## src/rtl/fifo_param.sv

```systemverilog
// Parametrised single-clock show-ahead FIFO with occupancy count, programmable
// almost-full/almost-empty thresholds, synchronous flush and sticky error flags.
module fifo_param #(
   parameter int WIDTH    = 4,
   parameter int ADDR_W   = 2,
   parameter int AF_LEVEL = 3,
   parameter int AE_LEVEL = 1
) (
   input  logic              CLK,
   input  logic              RESETN,
   input  logic              flush,
   input  logic [WIDTH-1:0]  wdata,
   input  logic              wen,
   output logic              full,
   output logic              almost_full,
   output logic [WIDTH-1:0]  rdata,
   input  logic              ren,
   output logic              empty,
   output logic              almost_empty,
   output logic [ADDR_W:0]   count,
   output logic              overflow,
   output logic              underflow
);

   localparam int              DEPTH = 2 ** ADDR_W;
   localparam logic [ADDR_W:0] C_ONE = {{ADDR_W{1'b0}}, 1'b1};
   localparam logic [ADDR_W:0] C_AF  = AF_LEVEL[ADDR_W:0];
   localparam logic [ADDR_W:0] C_AE  = AE_LEVEL[ADDR_W:0];

   logic [WIDTH-1:0] r_mem [DEPTH];
   logic [ADDR_W:0]  r_waddr;
   logic [ADDR_W:0]  r_raddr;
   logic             r_overflow;
   logic             r_underflow;

   logic [ADDR_W:0]  w_count;
   logic             w_full;
   logic             w_empty;
   logic             w_wvalid;
   logic             w_rvalid;

   // Pointers carry one extra wrap bit so full and empty are distinguishable.
   assign w_count  = r_waddr - r_raddr;
   assign w_empty  = (r_waddr == r_raddr);
   assign w_full   = (r_waddr[ADDR_W-1:0] == r_raddr[ADDR_W-1:0]) &&
                     (r_waddr[ADDR_W] != r_raddr[ADDR_W]);
   assign w_wvalid = wen & ~w_full;
   assign w_rvalid = ren & ~w_empty;

   assign full         = w_full;
   assign empty        = w_empty;
   assign count        = w_count;
   assign almost_full  = (w_count >= C_AF);
   assign almost_empty = (w_count <= C_AE);
   assign overflow     = r_overflow;
   assign underflow    = r_underflow;
   assign rdata        = r_mem[r_raddr[ADDR_W-1:0]];

   always_ff @(posedge CLK or negedge RESETN) begin
      if (!RESETN) begin
         r_waddr     <= '0;
         r_raddr     <= '0;
         r_overflow  <= 1'b0;
         r_underflow <= 1'b0;
      end else if (flush) begin
         r_waddr     <= '0;
         r_raddr     <= '0;
         r_overflow  <= 1'b0;
         r_underflow <= 1'b0;
      end else begin
         if (w_wvalid) r_waddr <= r_waddr + C_ONE;
         if (w_rvalid) r_raddr <= r_raddr + C_ONE;
         if (wen && w_full)   r_overflow  <= 1'b1;
         if (ren && w_empty)  r_underflow <= 1'b1;
      end
   end

   // Storage is deliberately not reset; flush suppresses the write.
   always_ff @(posedge CLK) begin
      if (w_wvalid && !flush) r_mem[r_waddr[ADDR_W-1:0]] <= wdata;
   end

endmodule
```

## config.mk

```make
export PLATFORM = asap7
export DESIGN_NAME = fifo_param
export DESIGN_NICKNAME = d
export VERILOG_FILES = /design/src/rtl/fifo_param.sv
export SDC_FILE = /design/constraint.sdc
export NUM_CORES = 1
export LEC_CHECK = 0
export ABC_AREA = 1
export ABC_CLOCK_PERIOD_IN_PS = 610
export BUFFER_PORTS_ARGS = -buffer_cell BUFx4_ASAP7_75t_R
export CORE_MARGIN = 1
export CORE_UTILIZATION = 62
export CORNER = TC
export DETAILED_ROUTE_END_ITERATION = 8
export PLACE_DENSITY = 0.86
export SYNTH_ARGS = -nofsm -noshare
export SYNTH_HDL_FRONTEND = slang
export SYNTH_SLANG_ARGS = --single-unit
```

## constraint.sdc

```tcl
# times in ps, capacitances in fF
create_clock -name CLK -period 610 [get_ports CLK]
set_input_delay 30.5 -clock CLK [delete_from_list [all_inputs] [get_ports CLK]]
set_output_delay 30.5 -clock CLK [all_outputs]
set_load 1 [all_outputs]
```

==> results_dict.tcl, run 1 <==
set metrics [dict create \
    timing.setup.critical_path_class "reg2out" \
    sequential_cell_area_um2 7.698 \
    post-route-period-util_pct 68.51 \
    coreArea_um2 35.60 \
    finalClockSkew_ps 4.025 \
    gpl.final_weighted_congestion 0.5062 \
    finalCoreUtilization_pct 72.97 \
    postRouteWirelength_um 376 \
    detailedPlace.worstSlack_ps 257.2 \
    post_dp_cell_area_um2 25.54 \
    detail_route.wl_per_cell_um 1.541 \
    share_clk_of_total_power_pct 12.9 \
    synth.distinct_cells 25 \
    run_status "complete, no violations" \
    netlist_instances 172 \
    clk_latency_ps 49 \
    floorplan.io_pins 22 \
    numClockSinks 24 \
    vias_per_cell 5.861 \
    area.growth.synth_to_final_pct 14.97 \
    clock_tree.root_cell "BUFx2_ASAP7_75t_R" \
    clock_path_buffers 2 \
    setup.worst_path.start_class "flop" \
    layout_commonest_cell "INVx1_ASAP7_75t_R" \
    cts_tree "built" \
    internal_power_mw 0.1009 \
    share_of_total_power_in_combinational_logic_pct 44.8 \
    grt_pass1_wl_um 638 \
    post_synth_main_area_contributors "DFFHQNx1_ASAP7_75t_R, DFFASRHQNx1_ASAP7_75t_R, OAI21x1_ASAP7_75t_R" \
    maximum_clock_rate_ghz 2.393 \
    critical_path_arrival_ps 387 \
    area_of_the_mapped_netlist_um2 22.60 \
    timing_worst_slew_pin_value_ps 96.34 \
    diodes 0 \
    setup_repair_after_global_routing_missed_its_margin "false" \
    cts_made_buffers 3 \
    worst_setup_path_end_kind "output port" \
    power.share.switching_pct 36.55 \
    crit_fanout 11 \
    cts.repair_timing.setup_buffer_count 0 \
    vias 1430 \
    first_iter_violations 11 \
    post-synth-top-area-fraction_pct 20.65 \
    power.net_switching_mw 0.05815 \
    multiInputGateArea_um2 12.63 \
    fp.dieArea_um2 64.59 \
    fp.dieW_um 8.037 \
    synth_largest_area_cell "DFFHQNx1_ASAP7_75t_R" \
    final_setup_viols 0 \
    drive_gt1_share_pct 24.50 \
    floorplan.initialDensity_pct 63.47 \
    synth-seq-area-share_pct 34.06 \
    setup-tns-final_ps 0 \
    drt_pre_antenna_iters 2 \
    power_leakage_nw 18.68 \
    grt_max_degree 14 \
    fillerInstances 191 \
    timing.final.hold_violations 0 \
    postRouteAntennaNets 0 \
    setup_ws_ps 192.1 \
    worstHoldPathType "in2async" \
    min_period_ps 417.9 \
    globalRoute.totalOverflow 0 \
    max_cap_violations 0 \
    track_usage_pct 7.692 \
    htree_num_levels 1 \
    most-common-layout-cells "INVx1_ASAP7_75t_R, BUFx4_ASAP7_75t_R, OAI21x1_ASAP7_75t_R" \
    ys.warnings.count 1 \
    final-max-slew-violation-count 0 \
    design_area_um2 25.98 \
    max_slew_margin_pct 69.89 \
    hold_slack_ps 7.191 \
    pwr_density_cell_mw_per_mm2 6124 \
    grt_pass1_vias 1427 \
    die_h_um 8.037 \
    highest_ir_drop_seen_on_vdd_uv 1940 \
    io_buffers 21 \
    drc 0 \
    avg_synthesized_cell_area_um2 0.1314 \
    yosys_register_bits 24 \
    finish.net_count 211 \
    dp.final_hpwl_um 312 \
    rows 22 \
    cp_data_required_time_ps 580 \
    clk_transition_reported_paths_ps 40 \
    power.share.sequential_pct 42.3 \
]
[repair_timing]
item                                   4_1_cts  5_1_grt
resized for setup                            0        0
endpoints found under the hold margin        8        0
hold buffers                                 2        0
[state kept, by name (all words and copies together), names as in the netlist]
signal / flops
r_raddr: 3
r_waddr: 3
r_mem: 16
overflow: 1
underflow: 1
[final timing paths]
check	slack, ps	from	cells after the start	end
max	192	r_raddr[0]	5	almost_full
min	7	RESETN	3	r_raddr[0]
max reg2reg	296	r_waddr[0]	6	r_mem[1][3]
min reg2reg	62	r_mem[3][2]	3	r_mem[3][2]
max in group asynchronous	586	RESETN	3	r_waddr[2]
min in group CLK	7	flush	3	r_waddr[2]
[cells in the mapped netlist]
cell type                count
INVx1_ASAP7_75t_R           33
OAI21x1_ASAP7_75t_R         17
DFFHQNx1_ASAP7_75t_R        16
NOR2x1_ASAP7_75t_R          13
AO21x1_ASAP7_75t_R          12
NAND3x1_ASAP7_75t_R         12
NAND2x1_ASAP7_75t_R         11
NAND2x2_ASAP7_75t_R         11
DFFASRHQNx1_ASAP7_75t_R      8
OR3x1_ASAP7_75t_R            7
AOI21x1_ASAP7_75t_R          5
AND2x2_ASAP7_75t_R           4
AO221x1_ASAP7_75t_R          4
BUFx6f_ASAP7_75t_R           4
XOR2x2_ASAP7_75t_R           4
XNOR2x1_ASAP7_75t_R          2
AND3x1_ASAP7_75t_R           1
BUFx3_ASAP7_75t_R            1
BUFx4f_ASAP7_75t_R           1
FAx1_ASAP7_75t_R             1
NOR2x2_ASAP7_75t_R           1
OA21x2_ASAP7_75t_R           1
OAI22x1_ASAP7_75t_R          1
TIEHIx1_ASAP7_75t_R          1
XNOR2x2_ASAP7_75t_R          1
[cell families (layout without fill, tap and decap cells)]
family	after synthesis	after routing	synth area share (%)
AND/OR/NAND/NOR	60	60	30.19
AO/OA/AOI/OAI	40	40	19.68
buffers and inverters	39	60	9.871
flip-flops	24	24	34.06
XOR/XNOR	7	7	5.097
adder cells (fa/ha/maj)	1	1	0.9032
other	1	8	0.1935
[routing by layer]
layer / vias to the layer above / wire, um / global-route usage, %
M7: - / 0 / 0
M6: 0 / 0 / 0
M5: 0 / 17 / 3.040
M4: 20 / 28 / 1.888
M3: 69 / 194 / 15.88
M2: 753 / 136 / 16.72
M1: 588 / - / -
[layout make-up]
type                    count  share of cell area (%)
inverters                  33                   5.556
repair buffers             23                   8.810
multi-input cells         108                   48.60
flip-flops and latches     24                   29.63
tie cells                   8                   1.347
well taps                  44                   4.938
clock buffers               4                   1.122
[metrics by stage]
step | power (mW) | instances
after floorplan | 0.1222 | 179
after global placement | 0.1391 | 238
after detailed placement | 0.1407 | 238
after CTS | 0.1597 | 244
after global routing | 0.1645 | 244
final | 0.1591 | 244
[critical path: stages (launching register included)]
cell and delay, ps:
DFFASRHQNx1_ASAP7_75t_R 105, INVx1_ASAP7_75t_R 58, AND2x2_ASAP7_75t_R 35, FAx1_ASAP7_75t_R 75
AO21x1_ASAP7_75t_R 37, BUFx4_ASAP7_75t_R 26
[power groups by stage]
stage	clock (mW)	combinational [mW]	sequential, mW
floorplan	0	0.0562	0.0660
global placement	0	0.0700	0.0691
detailed placement	0	0.0714	0.0694
CTS	0.0205	0.0718	0.0674
global route	0.0215	0.0749	0.0682
finish	0.0206	0.0713	0.0673
Note: power is estimated with default switching activity, not from simulation.
==> run 2, diff against run 1 <==
- ABC_CLOCK_PERIOD_IN_PS: 610 -> 390
- CORE_UTILIZATION: 62 -> 58
- PLACE_DENSITY: 0.86 -> 0.81
- clock period: 610 -> 390 ps (I/O delays scaled with it)
==> results_dict.tcl, run 2 (synthesis results as in run 1) <==
set metrics [dict create \
    run_status "complete, no violations" \
    hold_slack_ps 1.837 \
    gpl.final_weighted_congestion 0.4982 \
    cts_tree "built" \
    diodes 0 \
    area.growth.synth_to_final_pct 16.77 \
    fp.dieW_um 8.242 \
    grt_pass1_wl_um 656 \
    wl_m4_um 42 \
    setup_repair_after_global_routing_missed_its_margin "false" \
    worstHoldPathCells 3 \
    critical_path_arrival_ps 351 \
    most-common-layout-cells "INVx1_ASAP7_75t_R, BUFx4_ASAP7_75t_R, OAI21x1_ASAP7_75t_R" \
    reg2reg_setup_slack_ps 73 \
    grt_max_degree 14 \
    largest_register_ffs 16 \
    gr-usage-m3_pct 15.54 \
    drive_gt1_share_pct 25.98 \
    finish.net_count 215 \
    wl_m2_um 131 \
    finalClockSkew_ps 5.172 \
    cp_data_required_time_ps 371 \
    htree_num_levels 1 \
    die_h_um 8.242 \
    globalRoute.totalOverflow 0 \
    critPathSlowestCell "DFFASRHQNx1_ASAP7_75t_R" \
    timing.final.hold_violations 0 \
    worstHoldEndpoint "r_mem[1][1]" \
    final_setup_viols 0 \
    worstHoldPathType "in2reg" \
    critical-path-max-stage-delay_ps 107 \
    fp.dieArea_um2 67.93 \
    vias_per_cell 6.077 \
    vias 1507 \
    coreArea_um2 36.89 \
    cts_made_buffers 3 \
    clock_tree.root_cell "BUFx2_ASAP7_75t_R" \
    postRouteWirelength_um 378 \
    numClockSinks 24 \
    dp.final_hpwl_um 325.8 \
    setup-tns-final_ps 0 \
    launch_point_of_the_worst_hold_path "wdata[1]" \
    crit-reg2reg-launch "r_raddr[0]" \
    groute.layer.m2.usage_pct 16.34 \
    drt_pre_antenna_iters 4 \
    min_period_ps 370.7 \
    critical_path.reg2reg.endpoint "r_mem[0][1]" \
    floorplan.io_pins 22 \
    maximum_clock_rate_ghz 2.698 \
    clock_path_buffers 2 \
    detail_route.wl_per_cell_um 1.524 \
    clk_latency_ps 49 \
    io_buffers 21 \
    worstPathCellList "INVx1 -> AND2x2 -> FAx1 -> AO21x1 -> BUFx4" \
    pwr_density_cell_mw_per_mm2 9706 \
    max_cap_violations 0 \
    highest_ir_drop_seen_on_vdd_uv 3472 \
    cts.repair_timing.setup_buffer_count 0 \
    drc 0 \
    setup.worst_path.start_class "flop" \
    floorplan.initialDensity_pct 61.27 \
    first_iter_violations 24 \
    post-route-period-util_pct 95.05 \
    crit_fanout 11 \
    rows 22 \
    power_leakage_nw 19.20 \
    layout_commonest_cell "INVx1_ASAP7_75t_R" \
    track_usage_pct 7.605 \
    worst_setup_path_end_kind "output port" \
    max_slew_margin_pct 68.63 \
    final-max-slew-violation-count 0 \
    gr-usage-m4_pct 2.703 \
    postRouteAntennaNets 0 \
    reg2reg_depth 6 \
    timing_worst_slew_pin_value_ps 100.4 \
    timing.setup.critical_path_class "reg2out" \
    dr_wl_m3_um 189 \
    critPathLaunch "r_raddr[0]" \
    top_usage_layer "M2" \
    clk_transition_reported_paths_ps 41 \
    grt_pass1_vias 1488 \
]
==> run 2: changes by cell type in the layout (fill, tap and decap cells not counted), sizes merged <==
cell and delta:
BUF +4
==> run 2: routing by layer <==
layer | share of wire (%) | vias up
M1 | - | 595
M2 | 35 | 807
M3 | 50 | 81
M4 | 11 | 24
M5 | 4.0 | 0
M6 | 0 | 0
M7 | 0 | -
==> run 2: cell type report <==
class                      count  area, um^2
multi-input combinational    108       12.63
tie                            8      0.3499
sequential                    24       7.698
inverter                      33       1.443
clock buffer                   4      0.3937
fill                         196       10.50
tap                           44       1.283
timing repair buffer          27       2.595
==> run 2: worst max path at each step <==
stage,end,cells after the start
after detailed placement,r_mem[0][1],6
after CTS,almost_full,5
after global routing,almost_full,5
after floorplan,almost_full,5
final,almost_full,5
after global placement,almost_full,5
==> run 2: timing repair <==
| action | CTS | global route |
|---|---|---|
| hold buffers | 4 | 1 |
| resized for setup | 0 | 0 |
| endpoints found under the hold margin | 10 | 1 |
==> run 2: through the flow <==
step	cell area, um^2	utilization, %	std cells	worst slack [ps]	power [mW]
after global routing	26.39	71.54	248	6.851	0.2651
final	26.39	71.54	248	19.29	0.2561
after floorplan	22.91	-	179	106.9	0.1912
after CTS	26.32	71.34	247	17.86	0.2575
after detailed placement	25.63	69.49	239	79.75	0.2210
after global placement	25.63	69.49	239	81.87	0.2182
==> run 2: critical path: cells and delay by family, from the launching register on <==
family | cells | cell delay [ps]
compound gates | 1 | 37
buf+inv | 2 | 54
flops | 1 | 107
fa+ha+maj | 1 | 74
simple gates | 1 | 28
==> run 2: power by group <==
part | leakage, nW | switching [mW] | internal (mW)
registers | 4.84 | 0.0131 | 0.0920
clock network | 0.443 | 0.0215 | 0.0166
logic | 13.9 | 0.0565 | 0.0565
total | 19.2 | 0.0911 | 0.165
==> run 3, diff against run 2 <==
- ABC_CLOCK_PERIOD_IN_PS: 390 -> 480
- CORE_UTILIZATION: 58 -> 62
- PLACE_DENSITY: 0.81 -> 0.86
- clock period: 390 -> 480 ps (I/O delays scaled with it)
==> results_dict.tcl, run 3 (synthesis results as in run 1) <==
set metrics [dict create \
    floorplan.initialDensity_pct 63.47 \
    postRouteWirelength_um 359 \
    die_h_um 8.037 \
    design_area_um2 26.13 \
    final-max-slew-violation-count 0 \
    critical-path-max-stage-delay_ps 104 \
    coreArea_um2 35.60 \
    hold_slack_ps 4.482 \
    rows 22 \
    gpl.final_weighted_congestion 0.5071 \
    max_slew_margin_pct 70.74 \
    globalRoute.totalOverflow 0 \
    first_iter_violations 15 \
    floorplan.io_pins 22 \
    clk_latency_ps 49 \
    maximum_clock_rate_ghz 2.449 \
    layout_commonest_cell "INVx1_ASAP7_75t_R" \
    multiInputGateArea_um2 12.63 \
    numClockSinks 24 \
    post_cts_resize_count 0 \
    max_cap_violations 0 \
    fillerInstances 186 \
    critical_path_arrival_ps 384 \
    pwr_density_cell_mw_per_mm2 7730 \
    wl_m2_um 136 \
    detail_route.wl_per_cell_um 1.459 \
    timing.setup.critical_path_class "reg2out" \
    setup-tns-final_ps 0 \
    fp.dieArea_um2 64.59 \
    finalClockSkew_ps 4.487 \
    post_dp_cell_area_um2 25.54 \
    min_period_ps 408.3 \
    dr_wl_m3_um 182 \
    diodes 0 \
    area.growth.synth_to_final_pct 15.61 \
    track_usage_pct 7.325 \
    worst_setup_path_end_kind "output port" \
    worstHoldPathType "in2reg" \
    timing_worst_slew_pin_value_ps 93.63 \
    clock_path_buffers 2 \
    drc 0 \
    worstPathCellList "INVx1 -> AND2x2 -> FAx1 -> AO21x1 -> BUFx4" \
    vias_per_cell 5.825 \
    run_status "complete, no violations" \
    largest_register_ffs 16 \
    postRouteAntennaNets 0 \
    crit_fanout 11 \
    grt_pass1_vias 1445 \
    cts_tree "built" \
    setup.worst_path.start_class "flop" \
    clk_transition_reported_paths_ps 41 \
    sequential_cell_area_um2 7.698 \
    io_buffers 21 \
    dp.final_hpwl_um 302.5 \
    fp.dieW_um 8.037 \
    highest_ir_drop_seen_on_vdd_uv 2625 \
    timing.final.hold_violations 0 \
    power_leakage_nw 18.82 \
    finalCoreUtilization_pct 73.38 \
    cts_made_buffers 3 \
    drt_pre_antenna_iters 3 \
    most-common-layout-cells "INVx1_ASAP7_75t_R, BUFx4_ASAP7_75t_R, OAI21x1_ASAP7_75t_R" \
    setup_repair_after_global_routing_missed_its_margin "false" \
    drive_gt1_share_pct 25.25 \
    grt_max_degree 14 \
    vias 1433 \
    critPathSlowestCell "DFFASRHQNx1_ASAP7_75t_R" \
    grt_pass1_wl_um 617 \
    cp_data_required_time_ps 456 \
    wl_m4_um 27 \
    htree_num_levels 1 \
    finish.net_count 213 \
    clock_tree.root_cell "BUFx2_ASAP7_75t_R" \
    post-route-period-util_pct 85.07 \
    final_setup_viols 0 \
]
==> run 3: cell types whose count changed in the layout (fill, tap and decap cells not counted), sizes merged <==
| cell | previous run | this run |
|---|---|---|
| BUF | 31 | 29 |
==> run 3: final cells by class <==
type	instances	area share [%]
multi-input cells	108	48.33
repair buffers	25	9.319
well taps	44	4.911
clock buffers	4	1.116
inverters	33	5.525
tie cells	8	1.339
flip-flops and latches	24	29.46
==> run 3: repair_timing <==
item / 4_1_cts / 5_1_grt
hold endpoints to repair: 9 / 0
endpoints found under the setup margin: 0 / 0
setup buffers: 0 / 0
hold buffers: 4 / 0
==> run 3: worst paths after layout <==
kind	start	endpoint	slack (ps)	cells past startpoint
min reg2reg	r_mem[3][1]	r_mem[3][1]	62	3
max reg2reg	r_waddr[0]	r_mem[0][3]	169	6
max	r_raddr[0]	almost_full	72	5
max in group asynchronous	RESETN	r_waddr[2]	447	4
min in group asynchronous	RESETN	r_raddr[0]	16	4
min	wdata[1]	r_mem[1][1]	4	3
==> run 3: critical path: cells and delay by family (launching register included) <==
kind,cells,cell delay (ps)
and+or+nand+nor,1,35
AOI/OAI and AO/OA,1,37
buffers and inverters,2,83
DFF,1,104
adders and majority gates,1,75
==> run 3: stage by stage <==
stage / setup slack, ps / instances / total power [mW]
floorplan: 192.4 / 179 / 0.1553
global placement: 142.4 / 238 / 0.1768
detailed placement: 136.1 / 238 / 0.1784
CTS: 70.98 / 246 / 0.2031
global route: 57.59 / 246 / 0.2089
finish: 71.67 / 246 / 0.2020
==> run 3: report_power, final <==
part | internal [mW] | total, mW | switching (mW)
logic | 0.0452 | 0.0902 | 0.0450
clock network | 0.00854 | 0.0262 | 0.0176
registers | 0.0747 | 0.0856 | 0.0109
==> run 3: metal layers <==
| layer | vias to the layer above | global-route usage (%) | part of all wire [%] |
|---|---|---|---|
| M1 | 592 | - | - |
| M2 | 761 | 16.49 | 38 |
| M3 | 60 | 15.20 | 51 |
| M4 | 20 | 1.699 | 7.5 |
| M5 | 0 | 2.247 | 3.3 |
| M6 | 0 | 0 | 0 |
| M7 | - | 0 | 0 |
